File: src/rtl/operand_fetch_if.sv
// Issue-stage bus: decoded-instruction handshake, ALU operand/result lanes
// and the debug register-file read port, bundled for operand_fetch.
interface operand_fetch_if #(
    parameter int AW = 3
);
    // instruction handshake
    logic          in_valid;
    logic          in_ready;
    logic [2:0]    in_op;
    logic [2:0]    in_shamt;
    logic [AW-1:0] in_ra;
    logic [AW-1:0] in_rb;
    logic [AW-1:0] in_rd;
    logic          in_we;
    logic          in_use_imm;
    logic [7:0]    in_imm;
    logic          flush;

    // ALU side
    logic [7:0]    alu_a;
    logic [7:0]    alu_b;
    logic [2:0]    alu_op;
    logic [2:0]    alu_shamt;
    logic [7:0]    alu_out;

    // debug read port
    logic [AW-1:0] dbg_addr;
    logic [7:0]    dbg_data;

    // decoder / ALU model side
    modport master (
        output in_valid, in_op, in_shamt, in_ra, in_rb, in_rd,
               in_we, in_use_imm, in_imm, flush, alu_out, dbg_addr,
        input  in_ready, alu_a, alu_b, alu_op, alu_shamt, dbg_data
    );

    // operand-fetch stage side
    modport slave (
        input  in_valid, in_op, in_shamt, in_ra, in_rb, in_rd,
               in_we, in_use_imm, in_imm, flush, alu_out, dbg_addr,
        output in_ready, alu_a, alu_b, alu_op, alu_shamt, dbg_data
    );
endinterface

File: src/rtl/operand_fetch.sv
// Operand fetch / issue stage in front of the 8-bit ALU.
// Owns the register file, reads or bypasses operands, registers them onto the
// ALU inputs and writes the ALU result back two edges after issue. A consumer
// of the instruction issued on the previous edge is held off for one cycle,
// after which the result is picked up from alu_out through the bypass.
module operand_fetch #(
    parameter int NREGS = 8,
    parameter int AW    = 3
) (
    input logic           clk,
    input logic           rst,
    operand_fetch_if.slave bus
);

    // register file contents, one flop bank per register below
    logic [7:0]    w_regs [NREGS];

    // s1: instruction on the ALU inputs; s2: instruction whose result is on alu_out
    logic          r_s1_valid;
    logic          r_s1_we;
    logic [AW-1:0] r_s1_rd;
    logic          r_s2_valid;
    logic          r_s2_we;
    logic [AW-1:0] r_s2_rd;

    // registered ALU operands
    logic [7:0]    r_alu_a;
    logic [7:0]    r_alu_b;
    logic [2:0]    r_alu_op;
    logic [2:0]    r_alu_shamt;

    logic          w_hz;
    logic          w_ready;
    logic          w_accept;
    logic          w_s2_writes;
    logic          w_wb_en;
    logic          w_byp_a;
    logic          w_byp_b;
    logic [7:0]    w_read_a;
    logic [7:0]    w_read_b;
    logic [7:0]    w_op_b;

    // The previous-edge producer's result does not exist yet, so a consumer
    // must wait one cycle. Operand B only counts when it actually comes from
    // the register file.
    assign w_hz = r_s1_valid && r_s1_we &&
                  ((bus.in_ra == r_s1_rd) ||
                   (!bus.in_use_imm && (bus.in_rb == r_s1_rd)));

    assign w_ready      = !w_hz && !bus.flush;
    assign w_accept     = bus.in_valid && w_ready;
    assign bus.in_ready = w_ready;

    // A result sitting on alu_out is the newest value of s2.rd; it is also what
    // gets written this cycle, so a same-cycle reader sees the new value.
    assign w_s2_writes = r_s2_valid && r_s2_we;
    assign w_wb_en     = w_s2_writes && !bus.flush;
    assign w_byp_a     = w_s2_writes && (r_s2_rd == bus.in_ra);
    assign w_byp_b     = w_s2_writes && (r_s2_rd == bus.in_rb);
    assign w_read_a    = w_byp_a ? bus.alu_out : w_regs[bus.in_ra];
    assign w_read_b    = w_byp_b ? bus.alu_out : w_regs[bus.in_rb];
    assign w_op_b      = bus.in_use_imm ? bus.in_imm : w_read_b;

    // One bank per architectural register; every address is writable.
    for (genvar gi = 0; gi < NREGS; gi++) begin : g_reg
        logic [7:0] r_q;
        logic       w_wen;

        assign w_wen = w_wb_en && (r_s2_rd == AW'(gi));

        // writeback of the s2 result into this register
        always_ff @(posedge clk or posedge rst) begin
            if (rst) begin
                r_q <= '0;
            end else if (w_wen) begin
                r_q <= bus.alu_out;
            end
        end

        assign w_regs[gi] = r_q;
    end

    // advance the in-flight tracking; flush kills both slots
    always_ff @(posedge clk or posedge rst) begin
        if (rst) begin
            r_s1_valid <= 1'b0;
            r_s1_we    <= 1'b0;
            r_s1_rd    <= '0;
            r_s2_valid <= 1'b0;
            r_s2_we    <= 1'b0;
            r_s2_rd    <= '0;
        end else begin
            r_s1_valid <= w_accept;
            r_s1_we    <= bus.in_we;
            r_s1_rd    <= bus.in_rd;
            r_s2_valid <= r_s1_valid && !bus.flush;
            r_s2_we    <= r_s1_we;
            r_s2_rd    <= r_s1_rd;
        end
    end

    // load the ALU operands on accept, otherwise hold them
    always_ff @(posedge clk or posedge rst) begin
        if (rst) begin
            r_alu_a     <= '0;
            r_alu_b     <= '0;
            r_alu_op    <= '0;
            r_alu_shamt <= '0;
        end else if (w_accept) begin
            r_alu_a     <= w_read_a;
            r_alu_b     <= w_op_b;
            r_alu_op    <= bus.in_op;
            r_alu_shamt <= bus.in_shamt;
        end
    end

    assign bus.alu_a     = r_alu_a;
    assign bus.alu_b     = r_alu_b;
    assign bus.alu_op    = r_alu_op;
    assign bus.alu_shamt = r_alu_shamt;

    // debug view of the register file, before any same-cycle writeback
    assign bus.dbg_data = w_regs[bus.dbg_addr];

endmodule

File: src/flat_wrapper.sv
// flat-port wrapper written by rule: the top's interface ports become plain ports
module operand_fetch_flat 
#(
    parameter int NREGS = 8,
    parameter int AW    = 3
)
  (clk, rst, bus_in_valid, bus_in_op, bus_in_shamt, bus_in_ra, bus_in_rb, bus_in_rd, bus_in_we, bus_in_use_imm, bus_in_imm, bus_flush, bus_alu_out, bus_dbg_addr, bus_in_ready, bus_alu_a, bus_alu_b, bus_alu_op, bus_alu_shamt, bus_dbg_data);
  operand_fetch_if #(.AW(AW)) bus_i ();
  input logic clk;
  input logic rst;
  input wire logic [$bits(bus_i.in_valid)-1:0] bus_in_valid;
  input wire logic [$bits(bus_i.in_op)-1:0] bus_in_op;
  input wire logic [$bits(bus_i.in_shamt)-1:0] bus_in_shamt;
  input wire logic [$bits(bus_i.in_ra)-1:0] bus_in_ra;
  input wire logic [$bits(bus_i.in_rb)-1:0] bus_in_rb;
  input wire logic [$bits(bus_i.in_rd)-1:0] bus_in_rd;
  input wire logic [$bits(bus_i.in_we)-1:0] bus_in_we;
  input wire logic [$bits(bus_i.in_use_imm)-1:0] bus_in_use_imm;
  input wire logic [$bits(bus_i.in_imm)-1:0] bus_in_imm;
  input wire logic [$bits(bus_i.flush)-1:0] bus_flush;
  input wire logic [$bits(bus_i.alu_out)-1:0] bus_alu_out;
  input wire logic [$bits(bus_i.dbg_addr)-1:0] bus_dbg_addr;
  output wire logic [$bits(bus_i.in_ready)-1:0] bus_in_ready;
  output wire logic [$bits(bus_i.alu_a)-1:0] bus_alu_a;
  output wire logic [$bits(bus_i.alu_b)-1:0] bus_alu_b;
  output wire logic [$bits(bus_i.alu_op)-1:0] bus_alu_op;
  output wire logic [$bits(bus_i.alu_shamt)-1:0] bus_alu_shamt;
  output wire logic [$bits(bus_i.dbg_data)-1:0] bus_dbg_data;
  assign bus_i.in_valid = bus_in_valid;
  assign bus_i.in_op = bus_in_op;
  assign bus_i.in_shamt = bus_in_shamt;
  assign bus_i.in_ra = bus_in_ra;
  assign bus_i.in_rb = bus_in_rb;
  assign bus_i.in_rd = bus_in_rd;
  assign bus_i.in_we = bus_in_we;
  assign bus_i.in_use_imm = bus_in_use_imm;
  assign bus_i.in_imm = bus_in_imm;
  assign bus_i.flush = bus_flush;
  assign bus_i.alu_out = bus_alu_out;
  assign bus_i.dbg_addr = bus_dbg_addr;
  assign bus_in_ready = bus_i.in_ready;
  assign bus_alu_a = bus_i.alu_a;
  assign bus_alu_b = bus_i.alu_b;
  assign bus_alu_op = bus_i.alu_op;
  assign bus_alu_shamt = bus_i.alu_shamt;
  assign bus_dbg_data = bus_i.dbg_data;
  operand_fetch #(.NREGS(NREGS), .AW(AW)) u_core (.clk(clk), .rst(rst), .bus(bus_i));
endmodule
File: config.mk
export PLATFORM = ihp-sg13g2
export DESIGN_NAME = operand_fetch_flat
export DESIGN_NICKNAME = d
export VERILOG_FILES = /design/src/rtl/operand_fetch_if.sv /design/src/rtl/operand_fetch.sv /design/src/flat_wrapper.sv
export SDC_FILE = /design/constraint.sdc
export NUM_CORES = 1
export LEC_CHECK = 0
export ABC_CLOCK_PERIOD_IN_PS = 5600
export BUFFER_PORTS_ARGS = -buffer_cell sg13g2_buf_2
export CORE_MARGIN = 20
export CORE_UTILIZATION = 64
export CTS_BUF_LIST = sg13g2_buf_4
export CTS_CLUSTER_SIZE = 7
export DETAILED_ROUTE_END_ITERATION = 12
export HOLD_SLACK_MARGIN = 0.05
export PLACE_DENSITY_LB_ADDON = 0.2
export SLEW_MARGIN = 20
export SYNTH_ARGS = -nofsm -noshare
export SYNTH_HDL_FRONTEND = slang
export SYNTH_SLANG_ARGS = --single-unit
File: constraint.sdc
create_clock -name clk -period 5.6 [get_ports clk]
set_input_delay 1.12 -clock clk [delete_from_list [all_inputs] [get_ports clk]]
set_output_delay 1.12 -clock clk [all_outputs]
set_load 0.03 [all_outputs]
After elaboration in Yosys (flattened, before gate mapping):

Index checks and enable logic that the tools add are counted.

* flip-flop bits (word level): 96
* input port bits: 40
* output and inout bits: 31
* word-level logic and storage cells: 70

* $lt $le $gt $ge: 3
* eq/ne operators: 11
* mux-type cells: 12
* bitwise logic cells: 3
* reduce and logical (&&, ||, !) cells: 23

Operator list (number)
* binary-select mux 8 bit (select 3 bit): 3
* 2-to-1 mux 8 bit: 9
* logical AND 1 bit: 18
* equality test 3 bit: 4
* equality test 3 bit, second input constant: 4
* greater-or-equal comparator 4 bit, second input constant: 3
* NOT 3 -> 4 bit: 3
* equality test 3 x 2 -> 1 bit, second input constant: 2
* equality test 3 x 1 -> 1 bit, second input constant: 1
* logical NOT 1 bit: 3
* logical NOT 3 bit: 1
* logical OR 1 bit: 1

Longest topological paths before layout:

Gate-level depths: netlist (run 1).

* depth in word-level cells: 7
* depth in mapped cells: 8
* gate-level depth less buffers: 5

Least setup slack after synthesis (run 1):

OpenSTA, ideal clock, no wires.

* path kind: input to output
* from: input port bus_dbg_addr[0]
* to: output port bus_dbg_data[1]
* arrival time: 1.960 ns
* required time: 4.480 ns
* setup slack: 2.520 ns
* cell stages on the path: 4
* buffers on the path: 2
* path through: buf_2 > buf_2 > mux4_1 > mux2_1

* cells in the longest elaborated chain, start to end: 4

RTL lines
* from (decl): line flat_wrapper.sv:22 `input wire logic [$bits(bus_i.dbg_addr)-1:0] bus_dbg_addr;`
* NOT 3 -> 4 bit (implied by the code): line operand_fetch.sv:123 `assign bus.dbg_data = w_regs[bus.dbg_addr];`
* binary-select mux 8 bit (select 3 bit): line operand_fetch.sv:123
* 2-to-1 mux 8 bit (implied by the code) (2 in series): line operand_fetch.sv:123
* to (decl): line flat_wrapper.sv:28 `output wire logic [$bits(bus_i.dbg_data)-1:0] bus_dbg_data;`

No other way between the ends. The select of a mux whose other input is x is not followed.

Worst setup path after layout (run 1):

* from: input port bus_dbg_addr[0]
* to: output port bus_dbg_data[4]

Same word-level chain as after synthesis.

==> results of run 1 <==
## cells by family after synthesis
family,synth area share [%]
flip-flops,47.40
AO/OA/AOI/OAI,3.069
AND/OR/NAND/NOR,6.712
XOR/XNOR,1.756
buffers and inverters,5.578
multiplexers,35.48
## area by class of cell
| cell class | instances | area (um2) |
|---|---|---|
| Inverter | 13 | 70.76 |
| Fill cell | 647 | 4376 |
| Multi-Input combinational cell | 265 | 4665 |
| Sequential cell | 96 | 4703 |
| Clock buffer | 17 | 246.8 |
| Timing Repair Buffer | 117 | 976.1 |
## how the worst min path moves through the flow
stage / endpoint / cells past startpoint
after floorplan: u_core.r_s2_we$_DFF_PP0_ / 0
after global placement: u_core.r_s2_we$_DFF_PP0_ / 0
after detailed placement: u_core.r_s2_we$_DFF_PP0_ / 0
after CTS: u_core.r_s2_we$_DFF_PP0_ / 0
after global routing: u_core.r_s2_we$_DFF_PP0_ / 0
final: u_core.r_s2_we$_DFF_PP0_ / 0
## power breakdown
part | internal, mW | switching, mW
combinational | 0.136 | 0.114
clock | 0.111 | 0.147
sequential | 1.02 | 0.0438
## metal layers
metal	GRT usage [%]	wire (um)
Metal2	25.01	9591
Metal3	15.52	8719
Metal5	0	0
Metal4	0.1699	932
## state kept, by name (all words and copies together) (netlist names)
register	cells
u_core.bus.alu_shamt	3
u_core.r_s2_rd	3
u_core.bus.alu_b	8
u_core.g.r_q	64
u_core.r_s1_we	1
u_core.bus.alu_op	3
u_core.r_s2_we	1
u_core.r_s2_valid	1
u_core.bus.alu_a	8
u_core.r_s1_rd	3
u_core.r_s1_valid	1
## cell usage in the layout, fill, tap and decap left out
| master | count |
|---|---|
| sg13g2_mux2_1 | 110 |
| sg13g2_dfrbpq_1 | 96 |
| sg13g2_buf_2 | 70 |
| sg13g2_buf_1 | 47 |
| sg13g2_mux4_1 | 40 |
| sg13g2_nor2_1 | 33 |
| sg13g2_buf_4 | 17 |
| sg13g2_a21oi_1 | 16 |
| sg13g2_inv_1 | 13 |
| sg13g2_xor2_1 | 12 |
| sg13g2_nor3_1 | 9 |
| sg13g2_nand2b_1 | 9 |
| sg13g2_o21ai_1 | 8 |
| sg13g2_a22oi_1 | 8 |
| sg13g2_or4_2 | 6 |
| sg13g2_nand2_1 | 4 |
| sg13g2_or4_1 | 3 |
| sg13g2_nor4_1 | 2 |
| sg13g2_nand3b_1 | 1 |
| sg13g2_nor3_2 | 1 |
| sg13g2_nand2_2 | 1 |
| sg13g2_nor4_2 | 1 |
| sg13g2_nor2b_1 | 1 |
==> metrics, run 1 <==
Hold Fails Final Rpt 0; result of the run complete, but fails checks; Final Max Slew Viols 0; via total after detailed routing 3702; critical path depth in cells 5; Die ar. 27060 um2; design area 10660 um2; slack of the worst reg-to-reg path 3730 ps; Core ar. ~15000 um2; data arrival time of the critical path between 2000 and 2500 ps; Post-Syn Area per Cell 23.79 um2; end of the critical path bus_dbg_data[4]; maximum level of the CTS H-tree 4; Site Rows 32; top cells by count, synth sg13g2_mux2_1, sg13g2_dfrbpq_1, sg13g2_mux4_1; most area-consuming cells after synthesis sg13g2_dfrbpq_1, sg13g2_mux2_1, sg13g2_mux4_1, sg13g2_nor2_1, sg13g2_xor2_1; family of cells with the greatest summed delay on the critical path buffers and inverters; count of buffers inserted at the top-level ports 70; critical register-to-register path startpoint u_core.r_s2_we$_DFF_PP0_; most instantiated library cell after synthesis sg13g2_mux2_1; residual overflow from global routing 0; vias in the first global route 3858; area overhead of the layout relative to synthesis 7.461%; pins over their fanout limit 1; DP Cell Count 491; max_cap viols 0; Clock Tree Root sg13g2_buf_4; worst setup skew after layout between 7 and 8 ps; die width 164.5 um; number of buffers created by CTS 17; initial antenna violation count 0; start point of the critical path bus_dbg_addr[0]; peak supply drop roughly 1.8 mV; part of the cycle the worst path needs 57.43%; half-perimeter wire length after placement 14.28 mm; DRC 0; Worst Reg-to-Reg Cells 5; number of warnings printed during yosys synthesis 1; Leakage Power 341.2 nW; longest individual stage delay on the worst path 340 ps; die extent in y 164.5 um; Skew-Pair Late Insertion Delay 300 ps; power per unit of standard cell area 147.2 nW/um2; unrepaired setup endpoints after global routing false; hold crit path type flip-flop to flip-flop; core utilization of the finished layout approximately 71%; minimum setup slack in the final design ~2400 ps; clock period minus final worst setup slack 3216 ps; final wirelength slightly below 20 mm; class of the most critical setup path input pin to primary output; Post-synth top flop sg13g2_dfrbpq_1; violations in the final reports fanout limit; summed negative setup slack over all endpoints 0 ps; post-route antenna net violation count 0; number of vias per cell 7.287; Max stage delay cell, worst path sg13g2_mux4_1; Bufs on Longest Clock Path 2; post-CTS resize count 0; Highest Clock Rate 0.3110 GHz; startpoint of the worst hold path u_core.r_s1_we$_DFF_PP0_; instance count of the mapped netlist 417; total of flip-flops plus latches after synthesis 96; Crit Reg-Reg Endpoint u_core.g_reg[5].r_q[4]$_DFFE_PP0P_; first-iteration detailed-routing DRC count 272; Critical Path Fanout Max 8; Distinct cells, synth 25; CTS tree built; type of destination of the critical path primary output; final count of negative-setup-slack endpoints 0; total setup buffers inserted after CTS 0; Max transition margin between 50% and 60%; post-place instance area 10410 um2; tap cell count 0; Hold Slack 226.7 ps; antenna diode count 0; worst-margin pin slew 1161 ps; CP bufs+invs 3; area of the mapped netlist 9921 um2; CP most frequent cell sg13g2_buf_2; routability congestion estimate from global placement 0.4748; Post-Synthesis Net Count ~460; post-CTS clock slew at the launch and capture registers of the worst setup and hold paths 50 ps; 1st-pass router iterations 4; drt wl/cell 37.88 um; largest net degree at the start of global routing 17; total of hold buffers inserted after clock tree synthesis 0; Synth area leader sg13g2_dfrbpq_1; kind of start point of the critical path input pin; number of ports placed on the die boundary 71; proportion of layout cells with a drive suffix above 1 18.90%; non-filler cells in the finished layout ~510; Placement Setup Slack approximately 2400 ps; global-route wire length before repair slightly below 30 mm; Initial Util between 60 and 70%; CP Data Required Time 4480 ps; post-layout net count 550; Synth top area share a little under half; part of the Yosys area used for sequential elements 47.40%; global routing usage summed across all routing layers 9.902%; critical-path cell list buf_2 -> buf_1 -> mux4_1 -> mux2_1 -> buf_2; Power Total roughly 1.6 mW; # clock sinks 96
No activity file was read; power rests on OpenSTA's default activity.
==> run 2, diff against run 1 <==
--- a/config.mk
+++ b/config.mk
@@ -5,10 +5,11 @@
 export SDC_FILE = /design/constraint.sdc
 export NUM_CORES = 1
 export LEC_CHECK = 0
-export ABC_CLOCK_PERIOD_IN_PS = 5600
+export ABC_AREA = 1
+export ABC_CLOCK_PERIOD_IN_PS = 2700
 export BUFFER_PORTS_ARGS = -buffer_cell sg13g2_buf_2
 export CORE_MARGIN = 20
-export CORE_UTILIZATION = 64
+export CORE_UTILIZATION = 55
 export CTS_BUF_LIST = sg13g2_buf_4
 export CTS_CLUSTER_SIZE = 7
 export DETAILED_ROUTE_END_ITERATION = 12
==> constraint.sdc (replaced) <==
create_clock -name clk -period 2.7 [get_ports clk]
set_input_delay 0.54 -clock clk [delete_from_list [all_inputs] [get_ports clk]]
set_output_delay 0.54 -clock clk [all_outputs]
set_load 0.03 [all_outputs]
==> metrics, run 2 <==
result of the run complete, but fails checks; violations in the final reports fanout limit; worst-margin pin slew 328.2 ps (-832.9 ps); final count of negative-setup-slack endpoints 0 (unchanged); data arrival time of the critical path 1510 ps (-590 ps); minimum setup slack in the final design 651.1 ps (-1733 ps); worst setup skew after layout 15.41 ps (+7.878 ps); Skew-Pair Late Insertion Delay 310 ps (about the same); most area-consuming cells after synthesis sg13g2_dfrbpq_1, sg13g2_nand2_1, sg13g2_o21ai_1, sg13g2_a21oi_1, sg13g2_nand3_1; clock period minus final worst setup slack approximately 2000 ps; Reg with most FFs u_core.g.r_q; Initial Util 56.88% (-9.1 points); Worst Reg-to-Reg Cells 6 (+1); post-CTS clock slew at the launch and capture registers of the worst setup and hold paths 50 ps (about the same); summed negative setup slack over all endpoints 0 ps (unchanged); pins over their fanout limit 1 (unchanged); class of the most critical setup path input pin to primary output; type of destination of the critical path primary output; Post-synth top flop sg13g2_dfrbpq_1; longest individual stage delay on the worst path 190 ps (-150 ps); Synth area leader sg13g2_dfrbpq_1; power per unit of standard cell area 271.5 nW/um2 (+84%); instance count of the mapped netlist 804 (+93%); routability congestion estimate from global placement 0.5263 (+11%); Bufs on Longest Clock Path 2 (unchanged); total of flip-flops plus latches after synthesis 96 (unchanged); half-perimeter wire length after placement 20.67 mm (+45%); Placement Setup Slack 666.1 ps (-1730 ps); Max stage delay cell, worst path sg13g2_buf_1; depth of the worst hold-timing path 0 (unchanged); CP Data Required Time 2160 ps (-2320 ps); global-route wire length before repair 40.15 mm (+38%); critical path depth in cells 8 (+3); number of buffers created by CTS 17 (unchanged); part of the cycle the worst path needs between 70 and 80%; number of flip-flops under the largest register name 64 (unchanged); CTS tree built; Post-Syn Area per Cell 13.49 um2 (-43%); Post-Synthesis Net Count 844 (+85%); CP bufs+invs 5 (+2); Final Max Slew Viols 0 (unchanged); via total after detailed routing 6168 (+67%); hold crit path type flip-flop to flip-flop; top cells by count, synth sg13g2_nand2_1, sg13g2_o21ai_1, sg13g2_dfrbpq_1; most used cells in the layout excluding fill and tap cells sg13g2_nand2_1, sg13g2_o21ai_1, sg13g2_dfrbpq_1; non-filler cells in the finished layout 928 (+83%); maximum level of the CTS H-tree 4 (unchanged); 1st-pass router iterations 5 (+1); Die ar. 32560 um2 (+20%); global routing usage summed across all routing layers 10.65% (+0.75 points); total of hold buffers inserted after clock tree synthesis 0 (unchanged); antenna diode count 0 (unchanged); area overhead of the layout relative to synthesis 7.443% (about the same); Hold Fails Final Rpt 0 (unchanged); number of ports placed on the die boundary 71 (unchanged); peak supply drop 6.334 mV (+250%); unrepaired setup endpoints after global routing false; initial antenna violation count 0 (unchanged); die extent in y 180.4 um (+9.7%); number of vias per cell 6.647 (-8.8%); area of the mapped netlist 10850 um2 (+9.3%); family of cells with the greatest summed delay on the critical path buffers and inverters; total setup buffers inserted after CTS 0 (unchanged); final wirelength 26.03 mm (+35%); vias in the first global route 5838 (+51%); DP Cell Count 911 (+86%); critical-path cell list buf_2 -> inv_1 -> buf_1 -> buf_1 -> a21oi_1 -> a22oi_1 -> a22oi_1 -> buf_2; max_cap viols 0 (unchanged); most common cell after layout, fill and taps aside sg13g2_nand2_1; post-route antenna net violation count 0 (unchanged); proportion of layout cells with a drive suffix above 1 12.28% (-6.6 points); Synth top area share 43.35% (-4.1 points); part of the Yosys area used for sequential elements 43.35% (-4.1 points); drt wl/cell 28.05 um (-26%); tap cell count 0 (unchanged); # clock sinks 96 (unchanged); Core ar. 19070 um2 (+27%); Leakage Power 504.3 nW (+48%); residual overflow from global routing 0 (unchanged); number of warnings printed during yosys synthesis 1 (unchanged); DRC 0 (unchanged); Critical Path Fanout Max 8 (unchanged); die width 180.4 um (+9.7%); kind of start point of the critical path input pin; Site Rows 36 (+13%); Clock Tree Root sg13g2_buf_4; Highest Clock Rate 0.4881 GHz; post-layout net count 970 (+76%); largest net degree at the start of global routing 17 (unchanged); Max transition margin 86.91% (+33 points); post-CTS resize count 0 (unchanged); Distinct cells, synth 25 (unchanged); count of buffers inserted at the top-level ports 70 (unchanged); first-iteration detailed-routing DRC count 502 (+85%); most instantiated library cell after synthesis sg13g2_nand2_1
[run 2: worst paths after layout]
check	to	slack, ps	from
worst max-delay path	bus_dbg_data[6]	650	bus_dbg_addr[2]
worst min-delay path	u_core.r_s2_we$_DFF_PP0_	220	u_core.r_s1_we$_DFF_PP0_
worst max register to register	u_core.g_reg[4].r_q[0]$_DFFE_PP0P_	1420	u_core.r_s2_rd[2]$_DFF_PP0_
worst min register to register	u_core.r_s2_we$_DFF_PP0_	220	u_core.r_s1_we$_DFF_PP0_
max in group asynchronous	u_core.g_reg[2].r_q[7]$_DFFE_PP0P_	1360	rst
min in group asynchronous	u_core.g_reg[6].r_q[0]$_DFFE_PP0P_	620	rst
[run 2: layer usage]
layer	wire, um	vias to the layer above	global-route usage [%]
Metal1	-	2964	-
Metal2	12970	2815	27.60
Metal3	10660	380	15.67
Metal4	2320	9	0.8642
Metal5	77	-	0
[run 2: worst reg2reg max path: cells and delay by family (launching register included)]
family | cells | stage delay (ps)
buffers and inverters | 3 | 410
AND/OR/NAND/NOR | 2 | 370
flip-flops | 1 | 240
AO/OA/AOI/OAI | 1 | 110
[run 2: area by class of cell]
type	instances	area (um2)
inverters	75	439.1
multi-input cells	581	4986
flip-flops and latches	96	4703
clock buffers	17	246.8
fillers	1084	7417
repair buffers	159	1281
[run 2: where the power goes]
group | internal (mW) | total, mW | switching (mW)
clock network | 0.230 | 0.556 | 0.325
registers | 2.07 | 2.13 | 0.0605
logic | 0.159 | 0.474 | 0.315
total | 2.46 | 3.16 | 0.701
[run 2: through the flow]
stage               hold WS [ps]  total power, mW  utilization (%)  area [um2]
floorplan                  193.2            2.474                -       10850
global placement           206.6            2.612            59.82       11410
detailed placement         210.4            2.627            59.82       11410
CTS                        219.8            3.168            61.11       11660
global route               227.3            3.272            61.11       11660
finish                     218.1            3.164            61.11       11660
[run 2: cells by family after synthesis]
kind of cell / share of synthesized area (%)
AO/OA/AOI/OAI: 19.75
XOR/XNOR: 1.204
buffers and inverters: 10.69
flip-flops: 43.35
AND/OR/NAND/NOR: 25.01
==> run 3, diff against run 2 <==
--- a/config.mk
+++ b/config.mk
@@ -6,10 +6,10 @@
 export NUM_CORES = 1
 export LEC_CHECK = 0
 export ABC_AREA = 1
-export ABC_CLOCK_PERIOD_IN_PS = 2700
+export ABC_CLOCK_PERIOD_IN_PS = 1900
 export BUFFER_PORTS_ARGS = -buffer_cell sg13g2_buf_2
 export CORE_MARGIN = 20
-export CORE_UTILIZATION = 55
+export CORE_UTILIZATION = 61
 export CTS_BUF_LIST = sg13g2_buf_4
 export CTS_CLUSTER_SIZE = 7
 export DETAILED_ROUTE_END_ITERATION = 12
==> constraint.sdc (replaced) <==
create_clock -name clk -period 1.9 [get_ports clk]
set_input_delay 0.38 -clock clk [delete_from_list [all_inputs] [get_ports clk]]
set_output_delay 0.38 -clock clk [all_outputs]
set_load 0.03 [all_outputs]
==> metrics, run 3 (synthesized netlist as in run 2, its figures left out) <==
result of the run complete, but fails checks; violations in the final reports fanout limit; tap cell count 0 (unchanged); number of flip-flops under the largest register name 64 (unchanged); antenna diode count 0 (unchanged); number of buffers created by CTS 17 (unchanged); max_cap viols 0 (unchanged); largest net degree at the start of global routing 17 (unchanged); family of cells with the greatest summed delay on the critical path buffers and inverters; DP Cell Count 916 (+0.55%); part of the cycle the worst path needs 84.70%; drt wl/cell 26.88 um (-4.2%); design area 11700 um2 (+0.34%); Skew-Pair Late Insertion Delay 290 ps (-20 ps); final wirelength 25.08 mm (-3.7%); number of ports placed on the die boundary 71 (unchanged); Metal4 capacity usage during global routing 0.8535% (-0.011 points); Max transition margin 90.36% (+3.4 points); Highest Clock Rate 0.6214 GHz; Clock Tree Root sg13g2_buf_4; Hold Fails Final Rpt 0 (unchanged); unrepaired setup endpoints after global routing false; critical-path cell list buf_2 -> inv_1 -> buf_1 -> a21oi_1 -> a22oi_1 -> a22oi_1 -> buf_2; peak supply drop 6.801 mV (+7.4%); Site Rows 34 (-5.6%); post-CTS clock slew at the launch and capture registers of the worst setup and hold paths 50 ps (about the same); worst setup skew after layout 8.473 ps (-6.937 ps); 1st-pass router iterations 5 (unchanged); number of vias per cell 6.630 (-0.25%); Power Total 4.486 mW (+42%); post-route antenna net violation count 0 (unchanged); first-iteration detailed-routing DRC count 440 (-12%); Max stage delay cell, worst path sg13g2_buf_1; hold crit path type input pin to flip-flop; worst-margin pin slew 241.8 ps (-86.44 ps); Final Max Slew Viols 0 (unchanged); longest individual stage delay on the worst path 160 ps (-30 ps); GR Util Metal2 29.34% (+1.7 points); minimum setup slack in the final design 290.6 ps (-360.5 ps); summed negative setup slack over all endpoints 0 ps (unchanged); CP bufs+invs 4 (-1); residual overflow from global routing 0 (unchanged); DRC 0 (unchanged); power per unit of standard cell area 383.6 nW/um2 (+41%); # clock sinks 96 (unchanged); most used cells in the layout excluding fill and tap cells sg13g2_nand2_1, sg13g2_o21ai_1, sg13g2_dfrbpq_1; fill cell instance count of the final layout 867 (-20%); Bufs on Longest Clock Path 2 (unchanged); Core ar. 17090 um2 (-10%); Critical Path Fanout Max 8 (unchanged); vias in the first global route 5814 (-0.41%); Hold Slack 176.7 ps (-41.40 ps); clock period minus final worst setup slack 1609 ps; post-layout net count 975 (+0.52%); Reg with most FFs u_core.g.r_q; die width 173.4 um (-3.9%); pins over their fanout limit 1 (unchanged); total setup buffers inserted after CTS 0 (unchanged); maximum level of the CTS H-tree 4 (unchanged); CP Data Required Time 1520 ps (-640 ps); Initial Util 63.48% (+6.6 points); final count of negative-setup-slack endpoints 0 (unchanged); CTS tree built; global-route wire length before repair 39.09 mm (-2.6%); total of hold buffers inserted after clock tree synthesis 0 (unchanged); gr busiest metal Metal2; most common cell after layout, fill and taps aside sg13g2_nand2_1; area overhead of the layout relative to synthesis 7.810%; GRT Metal3 Usage 16.07% (+0.40 points); global routing usage summed across all routing layers 11.14% (+0.48 points); non-filler cells in the finished layout 933 (+0.54%); proportion of layout cells with a drive suffix above 1 12.43% (+0.15 points); post-CTS resize count 0 (unchanged); count of buffers inserted at the top-level ports 70 (unchanged); Die ar. 30050 um2 (-7.7%); class of the most critical setup path input pin to primary output; Leakage Power 392.6 nW (-22%); type of destination of the critical path primary output; kind of start point of the critical path input pin; data arrival time of the critical path 1230 ps (-280 ps); initial antenna violation count 0 (unchanged); post-place instance area 11450 um2 (+0.35%); half-perimeter wire length after placement 20.11 mm (-2.7%); die extent in y 173.4 um (-3.9%); core utilization of the finished layout 68.44% (+7.3 points); via total after detailed routing 6186 (+0.29%); Placement Setup Slack 312.3 ps (-353.8 ps); routability congestion estimate from global placement 0.5345 (+1.6%)
[run 3: changes by cell type in the layout (fill, tap and decap cells not counted)]
cell / change
sg13g2_buf_1: +4
sg13g2_buf_2: +1
sg13g2_inv_1: -1
sg13g2_inv_2: +1
[run 3: worst reg2reg max path: stages (launching register included)]
cell and delay [ps]:
sg13g2_dfrbpq_1 270, sg13g2_inv_2 70, sg13g2_o21ai_1 100, sg13g2_nor2_1 60
sg13g2_nand2_2 50, sg13g2_buf_1 190, sg13g2_nand3_1 190, sg13g2_nand2_1 60
sg13g2_nand2_1 60, sg13g2_nand2_1 40
[run 3: path summary, 6_finish.rpt]
path	from	end	slack, ps	cells past startpoint
setup / recovery	bus_dbg_addr[0]	bus_dbg_data[2]	290	7
hold / removal	bus_in_rd[1]	u_core.r_s1_rd[1]$_DFF_PP0_	180	1
setup reg to reg	u_core.r_s2_rd[0]$_DFF_PP0_	u_core.bus.alu_a[6]$_DFFE_PP0P_	700	9
hold reg to reg	u_core.r_s1_we$_DFF_PP0_	u_core.r_s2_we$_DFF_PP0_	210	0
max in group asynchronous	rst	u_core.g_reg[1].r_q[4]$_DFFE_PP0P_	1000	4
min in group asynchronous	rst	u_core.g_reg[6].r_q[2]$_DFFE_PP0P_	350	2
[run 3: report_power, final]
part	internal, mW	switching [mW]
sequential	2.95	0.0857
clock	0.328	0.453
combinational	0.228	0.445
total	3.50	0.984
[run 3: routing by layer]
| layer | wire [um] | share of wire, % | vias up |
|---|---|---|---|
| Metal1 | - | - | 2979 |
| Metal2 | 12630 | 50 | 2866 |
| Metal3 | 10360 | 41 | 331 |
| Metal4 | 2001 | 8.0 | 10 |
| Metal5 | 83 | 0.33 | - |
[run 3: area by class of cell]
type | count | area, um2 | share of cell area, %
multi-input cells | 581 | 4986 | 42.63
inverters | 75 | 440.9 | 3.770
clock buffers | 17 | 246.8 | 2.110
flip-flops and latches | 96 | 4703 | 40.21
repair buffers | 164 | 1319 | 11.28
